$ cat src/rtl/multicycle_controller.sv
// Multicycle RV32 subset controller: Moore FSM sequencing fetch/decode/execute with a sticky illegal-opcode trap.
// Optional U-type (LUI/AUIPC) sequencing is compiled in when RV_UTYPE_EN is defined.
module multicycle_controller (
   input  logic       clk,
   input  logic       reset,
   input  logic [6:0] Op,
   input  logic [2:0] funct3,
   input  logic       funct7b5,
   input  logic       Zero,
   output logic       PCWrite,
   output logic       AdrSrc,
   output logic       MemWrite,
   output logic       IRWrite,
   output logic       RegWrite,
   output logic [1:0] ResultSrc,
   output logic [1:0] ALUSrcA,
   output logic [1:0] ALUSrcB,
   output logic [2:0] ALUControl,
   output logic [2:0] ImmSrcD,
   output logic       IllegalInst
);

   localparam logic [6:0] OP_LOAD  = 7'b0000011;
   localparam logic [6:0] OP_STORE = 7'b0100011;
   localparam logic [6:0] OP_R     = 7'b0110011;
   localparam logic [6:0] OP_I     = 7'b0010011;
   localparam logic [6:0] OP_BR    = 7'b1100011;
   localparam logic [6:0] OP_JAL   = 7'b1101111;
   localparam logic [6:0] OP_JALR  = 7'b1100111;
   localparam logic [6:0] OP_LUI   = 7'b0110111;
   localparam logic [6:0] OP_AUIPC = 7'b0010111;

   localparam logic [2:0] ALU_ADD = 3'b000;
   localparam logic [2:0] ALU_SUB = 3'b001;
   localparam logic [2:0] ALU_AND = 3'b010;
   localparam logic [2:0] ALU_OR  = 3'b011;
   localparam logic [2:0] ALU_SLT = 3'b101;

`ifdef RV_UTYPE_EN
   typedef enum logic [3:0] {
      FETCH, DECODE, MEMADR, MEMREAD, MEMWB, MEMWRITE,
      EXECR, EXECI, ALUWB, BEQ, JAL, UPPER, TRAP
   } state_t;
`else
   typedef enum logic [3:0] {
      FETCH, DECODE, MEMADR, MEMREAD, MEMWB, MEMWRITE,
      EXECR, EXECI, ALUWB, BEQ, JAL, TRAP
   } state_t;
`endif

   state_t state_q, state_d;
   logic   illegal_q, illegal_d;
   logic   pc_write, adr_src, mem_write, ir_write, reg_write;

   // Subtract only for R-type (Op[5]=1) with funct7b5 set; I-type never subtracts.
   function automatic logic [2:0] funct_alu(input logic [2:0] f3, input logic f7b5, input logic op5);
      case (f3)
         3'b000:  return (f7b5 && op5) ? ALU_SUB : ALU_ADD;
         3'b010:  return ALU_SLT;
         3'b110:  return ALU_OR;
         3'b111:  return ALU_AND;
         default: return ALU_ADD;
      endcase
   endfunction

   always_ff @(posedge clk or posedge reset) begin
      if (reset) begin
         state_q   <= FETCH;
         illegal_q <= 1'b0;
      end else begin
         state_q   <= state_d;
         illegal_q <= illegal_d;
      end
   end

   always_comb begin
      state_d = state_q;
      case (state_q)
         FETCH:    state_d = DECODE;
         DECODE: begin
            case (Op)
               OP_LOAD, OP_STORE: state_d = MEMADR;
               OP_R:              state_d = EXECR;
               OP_I:              state_d = EXECI;
               OP_BR:             state_d = BEQ;
               OP_JAL:            state_d = JAL;
`ifdef RV_UTYPE_EN
               OP_LUI, OP_AUIPC:  state_d = UPPER;
`endif
               default:           state_d = TRAP;
            endcase
         end
         MEMADR:   state_d = (Op == OP_STORE) ? MEMWRITE : MEMREAD;
         MEMREAD:  state_d = MEMWB;
         EXECR, EXECI, JAL: state_d = ALUWB;
`ifdef RV_UTYPE_EN
         UPPER:    state_d = ALUWB;
`endif
         MEMWB, MEMWRITE, ALUWB, BEQ: state_d = FETCH;
         TRAP:     state_d = TRAP;
         default:  state_d = FETCH;
      endcase
      illegal_d = illegal_q | (state_d == TRAP);
   end

   always_comb begin
      pc_write   = 1'b0;
      adr_src    = 1'b0;
      mem_write  = 1'b0;
      ir_write   = 1'b0;
      reg_write  = 1'b0;
      ResultSrc  = 2'b00;
      ALUSrcA    = 2'b00;
      ALUSrcB    = 2'b00;
      ALUControl = ALU_ADD;
      case (state_q)
         FETCH: begin
            ir_write  = 1'b1;
            ALUSrcB   = 2'b10;
            ResultSrc = 2'b10;
            pc_write  = 1'b1;
         end
         DECODE: begin
            ALUSrcA = 2'b01;
            ALUSrcB = 2'b01;
         end
         MEMADR: begin
            ALUSrcA = 2'b10;
            ALUSrcB = 2'b01;
         end
         MEMREAD:  adr_src = 1'b1;
         MEMWB: begin
            ResultSrc = 2'b01;
            reg_write = 1'b1;
         end
         MEMWRITE: begin
            adr_src   = 1'b1;
            mem_write = 1'b1;
         end
         EXECR: begin
            ALUSrcA    = 2'b10;
            ALUControl = funct_alu(funct3, funct7b5, Op[5]);
         end
         EXECI: begin
            ALUSrcA    = 2'b10;
            ALUSrcB    = 2'b01;
            ALUControl = funct_alu(funct3, funct7b5, Op[5]);
         end
         ALUWB:    reg_write = 1'b1;
         BEQ: begin
            ALUSrcA    = 2'b10;
            ALUControl = ALU_SUB;
            pc_write   = Zero;
         end
         JAL: begin
            ALUSrcA  = 2'b01;
            ALUSrcB  = 2'b10;
            pc_write = 1'b1;
         end
`ifdef RV_UTYPE_EN
         // LUI adds the immediate to a forced zero operand; AUIPC adds it to the old PC.
         UPPER: begin
            ALUSrcA = (Op == OP_LUI) ? 2'b11 : 2'b01;
            ALUSrcB = 2'b01;
         end
`endif
         default: ;
      endcase
   end

   always_comb begin
      case (Op)
         OP_LOAD, OP_I, OP_JALR: ImmSrcD = 3'b000;
         OP_STORE:               ImmSrcD = 3'b001;
         OP_BR:                  ImmSrcD = 3'b010;
         OP_JAL:                 ImmSrcD = 3'b011;
`ifdef RV_UTYPE_EN
         OP_LUI, OP_AUIPC:       ImmSrcD = 3'b100;
`endif
         default:                ImmSrcD = 3'b000;
      endcase
   end

   // Strobes are gated by reset so an interrupted write cannot leave a partial pulse.
   assign PCWrite     = pc_write  & ~reset;
   assign IRWrite     = ir_write  & ~reset;
   assign MemWrite    = mem_write & ~reset;
   assign RegWrite    = reg_write & ~reset;
   assign AdrSrc      = adr_src;
   assign IllegalInst = illegal_q;

endmodule

$ cat config.mk
export PLATFORM = asap7
export DESIGN_NAME = multicycle_controller
export DESIGN_NICKNAME = d
export VERILOG_FILES = /design/src/rtl/multicycle_controller.sv
export SDC_FILE = /design/constraint.sdc
export NUM_CORES = 1
export LEC_CHECK = 0
export ABC_AREA = 1
export BUFFER_PORTS_ARGS = -buffer_cell BUFx2_ASAP7_75t_R
export CAP_MARGIN = 20
export CORE_UTILIZATION = 43
export CORNER = BC
export DETAILED_ROUTE_END_ITERATION = 12
export PLACE_DENSITY = 0.88
export SYNTH_ARGS = -nofsm -noshare
export SYNTH_HDL_FRONTEND = slang
export SYNTH_SLANG_ARGS = --single-unit
$ cat constraint.sdc
# times in ps, capacitances in fF
create_clock -name clk -period 160 [get_ports clk]
set_clock_uncertainty 10 [all_clocks]
set_input_delay 32 -clock clk [delete_from_list [all_inputs] [get_ports clk]]
set_output_delay 32 -clock clk [all_outputs]
set_load 1 [all_outputs]
==> impl_metrics.json, run 1 <==
{
  "max_slew.worst_pin.slew_ps": 42.40,
  "number_of_global_route_vias_before_repair": 1053,
  "layout.nets": 168,
  "ctsRootBufferMaster": "BUFx2",
  "crit_required_ps": 118,
  "end_kind": "primary output",
  "clkSlewWorstSetupHoldPaths_ps": 9,
  "slew_headroom_pct": 86.75,
  "number_of_warnings_reported_in_the_yosys_synthesis_log": 1,
  "tritoncts": "done",
  "post-route-worst-setup-slack_ps": -58.11,
  "row_count": 17,
  "syn_area_per_cell_sq_um": 0.1100,
  "drcViolationCount": 0,
  "dieHeight_microns": 6.691,
  "dp_hpwl_microns": 216.3,
  "drt.antenna.violating_nets": 0,
  "pwr-share-clk_pct": 6.4,
  "initial_core_util_pct": 44.39,
  "achievable-frequency_mhz": 4585,
  "p_switching_mw": 0.3574,
  "timing.final.crit_share_pct": 136.3,
  "most_repeated_library_cell_on_the_critical_path": "INVx1",
  "area.sequential_sq_um": 1.895,
  "netlist-cell-type-count": 28,
  "clock_buffers_created_by_tritoncts": 3,
  "slowest_stage_cell_cp": "DFFASRHQNx1",
  "via_per_inst": 5.139,
  "diodes": 0,
  "rsz0062_at_grt": "yes",
  "slew_viol_final": 0,
  "multi_input_comb_area_sq_um": 6.998,
  "post-route-min-period_ps": 218.1,
  "cts_max_level": 1,
  "die_wd_microns": 6.691,
  "run_status": "complete, but fails checks",
  "setup.worst_path.start_class": "register",
  "clock_latency_on_the_worst_skew_pair_ps": 26,
  "global_route.usage.total_pct": 7.725,
  "crit_arrival_ps": 176,
  "power_frac_seq_pct": 11.4,
  "worstSetupPathType": "reg -> out",
  "worstReg2RegStart": "state_q[3]",
  "synth-seq-cells": 5,
  "final_cell_mix": "BUFx3 (35), BUFx2 (22), INVx1 (11)",
  "area_growth_from_synthesis_to_layout_pct": 76.12,
  "m3_length_microns": 152,
  "worst_slack_at_placement_ps": -29.85,
  "worst_path_dominant_cell_family": "flip-flops",
  "setup_viol": 19,
  "switching_share_pct": 43.95,
  "maximum_number_of_pins_on_one_net_before_global_route_repair": 6,
  "maximum_fanout_along_the_worst_path": 4,
  "first_pass_grt_wire_length_microns": 437,
  "floorplan.die_area_sq_um": 44.77,
  "m2_length_microns": 78,
  "max-clock-path-buffers": 2,
  "comb_power_share_pct": 82.2,
  "drt_pre_antenna_iters": 2,
  "seq_area_frac_synth_pct": 20.03,
  "wire_per_inst_microns": 1.401,
  "wp_buf_inv": 3,
  "ratio_of_total_power_to_cell_area_nw_per_um2": 48800,
  "cellInternalPower_mw": 0.4558,
  "core_region_area_sq_um": 21.32,
  "vdd_drop_max_uv": 17680,
  "final_hold_viol_count": 0,
  "fill_cells": 98,
  "dr_total_vias": 961,
  "synthesis.instances": 86,
  "globalRoute.totalOverflow": 0,
  "m4_length_microns": 22,
  "syn_area_sq_um": 9.462,
  "timing.hold.worst.class": "in -> async",
  "clock_sinks": 5,
  "io_buffers": 30,
  "drv.max_cap_violation_count": 0,
  "gp_routability_congestion": 0.4660,
  "layout-drive-gt1-share_pct": 58.17,
  "critPathMaxStageDelay_ps": 56,
  "layout.cells.most_common": "BUFx3",
  "power.static_leakage_nw": 11.35,
  "crit_path_cell_chain": "INVx1 -> NAND2x1 -> INVx1 -> AO21x2 -> OA21x2 -> BUFx3",
  "drt-initial-drc-count": 12,
  "final_core_utilization_pct": 78.18,
  "routed_wl_microns": 262,
  "ioPinCount": 32,
  "crit_startpoint": "state_q[3]",
  "violations": "negative setup slack"
}
[final timing paths]
kind | end | slack [ps] | cells after the start
min in group clk | state_q[2] | 28 | 4
max | PCWrite | -58 | 6
max in group asynchronous | state_q[1] | 108 | 3
max reg2reg | IllegalInst | -47 | 10
min reg2reg | IllegalInst | 29 | 1
min | state_q[0] | 17 | 3
[routing by layer]
| metal | share of wire, % | GRT usage (%) | up-vias |
|---|---|---|---|
| M5 | 3.1 | 1.990 | 0 |
| M7 | 0 | 0 | - |
| M3 | 58 | 20.07 | 55 |
| M1 | - | - | 402 |
| M6 | 0 | 0 | 0 |
| M2 | 30 | 12.54 | 491 |
| M4 | 8.4 | 2.138 | 13 |
[sequential cells by signal, indices dropped and copies added (netlist names)]
register     cells
state_q          4
IllegalInst      1
[worst register-to-register path, delay by kind of cell (launching register included)]
family | cells | stage delay (ps)
buffers and inverters | 4 | 61
flip-flops | 1 | 56
AND/OR/NAND/NOR | 4 | 47
AO/OA/AOI/OAI | 2 | 19
[Yosys cell counts]
| library cell | count | area share, % |
|---|---|---|
| AO32x1 | 1 | 1.2 |
| OAI22x1 | 2 | 3.1 |
| AND2x2 | 6 | 5.5 |
| NAND3x1 | 2 | 3.4 |
| NAND2x2 | 5 | 7.7 |
| INVx4 | 1 | 0.92 |
| NAND2x1 | 10 | 9.2 |
| INVx3 | 2 | 1.5 |
| NOR3x1 | 2 | 3.4 |
| TIEHIx1 | 1 | 0.46 |
| AND3x1 | 5 | 4.6 |
| NOR2x1 | 10 | 9.2 |
| OR3x1 | 1 | 0.92 |
| OR2x2 | 1 | 0.92 |
| OA21x2 | 1 | 1.1 |
| INVx2 | 1 | 0.62 |
| INVx1 | 12 | 5.5 |
| AO21x1 | 4 | 3.7 |
| NOR2x2 | 1 | 1.5 |
| AO221x1 | 1 | 1.5 |
| OAI21x1 | 5 | 6.2 |
| DFFASRHQNx1 | 5 | 20 |
| AOI21x1 | 2 | 2.5 |
| AND2x4 | 1 | 1.5 |
| AO21x2 | 1 | 1.1 |
| TIELOx1 | 1 | 0.46 |
| BUFx2 | 1 | 0.77 |
| AND5x1 | 1 | 1.2 |
[through the flow]
stage / instances / instance area [sq um] / total power, mW / TNS, ps / hold WS [ps]
after floorplan: 90 / 9.696 / 0.4308 / -71.16 / 19.33
after global placement: 177 / 14.96 / 0.6322 / -233.1 / 27.37
after detailed placement: 177 / 14.96 / 0.6455 / -276.9 / 28.47
after CTS: 185 / 16.21 / 0.7806 / -629.6 / 15.54
after global routing: 187 / 16.66 / 0.8426 / -781.2 / 18.29
final: 187 / 16.66 / 0.8132 / -705.2 / 16.54
[final cells by class]
class / instances / area share (%)
Multi-Input combinational cell: 62 / 41.99
Timing Repair Buffer: 60 / 32.37
Sequential cell: 5 / 11.37
Tap cell: 34 / 5.949
Inverter: 16 / 4.987
Clock buffer: 4 / 1.750
Tie cell: 6 / 1.575
[timing repair]
item,CTS,global route
endpoints found under the setup margin,19,20
hold endpoints to repair,0,0
setup buffers,4,3
pin swaps,7,8
hold buffers,0,0
gates cloned,0,0
resized for setup,19,6
[cells by family (layout without fill, tap and decap cells)]
kind of cell	Yosys count	in the layout	share of synthesized area [%]
buf+inv	17	80	9.399
flops	5	5	20.03
simple gates	45	45	49.31
compound gates	17	17	20.34
other cells	2	6	0.9245
[power groups by stage]
| stage | logic [mW] | registers [mW] | clock network (mW) |
|---|---|---|---|
| finish | 0.668 | 0.0930 | 0.0519 |
| global placement | 0.534 | 0.0984 | 0 |
| global route | 0.694 | 0.0939 | 0.0544 |
| CTS | 0.636 | 0.0924 | 0.0524 |
| detailed placement | 0.547 | 0.0990 | 0 |
| floorplan | 0.330 | 0.101 | 0 |
(Power assumes the default switching activity.)
==> inputs of run 2 (changes only) <==
--- a/config.mk
+++ b/config.mk
@@ -12,6 +12,7 @@
 export CORNER = BC
 export DETAILED_ROUTE_END_ITERATION = 12
 export PLACE_DENSITY = 0.88
+export SKIP_LAST_GASP = 1
 export SYNTH_ARGS = -nofsm -noshare
 export SYNTH_HDL_FRONTEND = slang
 export SYNTH_SLANG_ARGS = --single-unit
==> run 2 against run 1 <==
The flow still finishes with violations (negative setup slack). Die area unchanged. Via count is 1.8% higher. Register-to-register slack better by 3 ps. Final cell count stayed put. Clock-buffer cell count unchanged. Worst hold slack about the same. First-iteration DRC count fell by 17%. Sequential power decreased by 0.4%. Routed wire length fell by 3.1%. Power fell by 0.57%. Critical endpoint unchanged.
==> impl_metrics.json, run 2 (synthesis gave the netlist of run 1 again) <==
{
  "worstSetupPathType": "reg -> out",
  "drt-initial-drc-count": 10,
  "slew_headroom_pct": 87.20,
  "tritoncts": "done",
  "drcViolationCount": 0,
  "cts_max_level": 1,
  "timing.final.crit_share_pct": 134.6,
  "layout-drive-gt1-share_pct": 57.52,
  "drv.max_cap_violation_count": 0,
  "run_status": "complete, but fails checks",
  "violations": "negative setup slack",
  "rsz0062_at_grt": "yes",
  "core_region_area_sq_um": 21.32,
  "ratio_of_total_power_to_cell_area_nw_per_um2": 48690,
  "vdd_drop_max_uv": 17950,
  "global_route.usage.total_pct": 7.522,
  "achievable-frequency_mhz": 4643,
  "fill_cells": 96,
  "gp_routability_congestion": 0.4660,
  "setup.worst_path.start_class": "register",
  "final_core_utilization_pct": 77.91,
  "final_hold_viol_count": 0,
  "layout.cells.most_common": "BUFx3",
  "postCtsHoldBufs": 0,
  "number_of_global_route_vias_before_repair": 1054,
  "io_buffers": 30,
  "post-route-worst-setup-slack_ps": -55.36,
  "maximum_fanout_along_the_worst_path": 4,
  "max_slew.worst_pin.slew_ps": 40.95,
  "dr_total_vias": 978,
  "diodes": 0,
  "clock_sinks": 5,
  "final_cell_mix": "BUFx3 (32), BUFx2 (25), INVx1 (12)",
  "area_growth_from_synthesis_to_layout_pct": 75.51,
  "clock_latency_on_the_worst_skew_pair_ps": 26,
  "drt_pre_antenna_iters": 2,
  "clkSlewWorstSetupHoldPaths_ps": 9,
  "initial_core_util_pct": 44.39,
  "drt.antenna.violating_nets": 0,
  "globalRoute.totalOverflow": 0,
  "multi_input_comb_area_sq_um": 6.998,
  "area.sequential_sq_um": 1.895,
  "routed_wl_microns": 254,
  "setup_viol": 19,
  "layout.nets": 168,
  "maximum_number_of_pins_on_one_net_before_global_route_repair": 6,
  "dieHeight_microns": 6.691,
  "power.static_leakage_nw": 11.20,
  "post-route-min-period_ps": 215.4,
  "report.power.total_mw": 0.8085,
  "slew_viol_final": 0,
  "crit_arrival_ps": 173,
  "wire_per_inst_microns": 1.358,
  "max_flop_register": "state_q",
  "die_wd_microns": 6.691,
  "end_kind": "primary output",
  "fin_tns_setup_ps": -677.4,
  "floorplan.die_area_sq_um": 44.77,
  "ctsRootBufferMaster": "BUFx2",
  "row_count": 17,
  "clock_buffers_created_by_tritoncts": 3,
  "largest_reg_flops": 4,
  "ioPinCount": 32,
  "max-clock-path-buffers": 2,
  "via_per_inst": 5.230,
  "dp_hpwl_microns": 216.3,
  "first_pass_grt_wire_length_microns": 428,
  "crit_required_ps": 118,
  "timing.hold.worst.class": "in -> async"
}
run 2: cell count changes in the layout (fill, tap and decap cells not counted):
cell,change
BUFx2,+3
BUFx3,-3
INVx1,+1
INVx2,-1
run 2: worst max-delay path, stage by stage, from the launching register on:
cell,delay [ps]
DFFASRHQNx1,55
NAND2x2,21
INVx3,9
AND2x4,15
AO21x2,18
OA21x2,16
BUFx3,12
run 2: final timing paths:
check | startpoint | to | slack, ps | depth (start not counted)
hold / removal | reset | state_q[3] | 17 | 3
max in group asynchronous | reset | IllegalInst | 108 | 3
setup / recovery | state_q[3] | PCWrite | -55 | 6
hold reg to reg | IllegalInst | IllegalInst | 29 | 1
setup reg to reg | state_q[3] | IllegalInst | -44 | 10
min in group clk | Op[4] | state_q[2] | 29 | 4
run 2: per-layer routing:
metal | wire length [microns] | up-vias | global-route usage [%]
M1 | - | 402 | -
M2 | 73 | 504 | 11.76
M3 | 146 | 57 | 19.85
M4 | 24 | 15 | 2.138
M5 | 9 | 0 | 1.990
M6 | 0 | 0 | 0
M7 | 0 | - | 0
run 2: power breakdown:
part           leakage, nW  switching [mW]  internal, mW  total (mW)
Combinational         10.5           0.313         0.351       0.664
Sequential           0.578          0.0228        0.0698      0.0926
Clock                0.174          0.0193        0.0327      0.0520
run 2: timing repair:
item                       in CTS  in global routing
setup endpoints to repair      19                 20
gates cloned                    0                  0
setup buffers                   4                  3
pin swaps                       4                  9
gates resized for setup        14                  7
run 2: metrics by stage:
stage | area, sq um | instances | setup WS, ps | hold slack (ps)
CTS | 16.14 | 185 | -54.60 | 15.54
floorplan | 9.696 | 90 | -20.26 | 19.33
finish | 16.61 | 187 | -55.36 | 16.54
detailed placement | 14.96 | 177 | -29.85 | 28.47
global placement | 14.96 | 177 | -25.95 | 27.37
global route | 16.61 | 187 | -59.45 | 18.29
run 2: area by class of cell:
class	count	area share, %
multi-input combinational	62	42.14
tap	34	5.970
sequential	5	11.41
clock buffer	4	1.756
timing repair buffer	60	32.22
inverter	16	4.917
tie	6	1.580
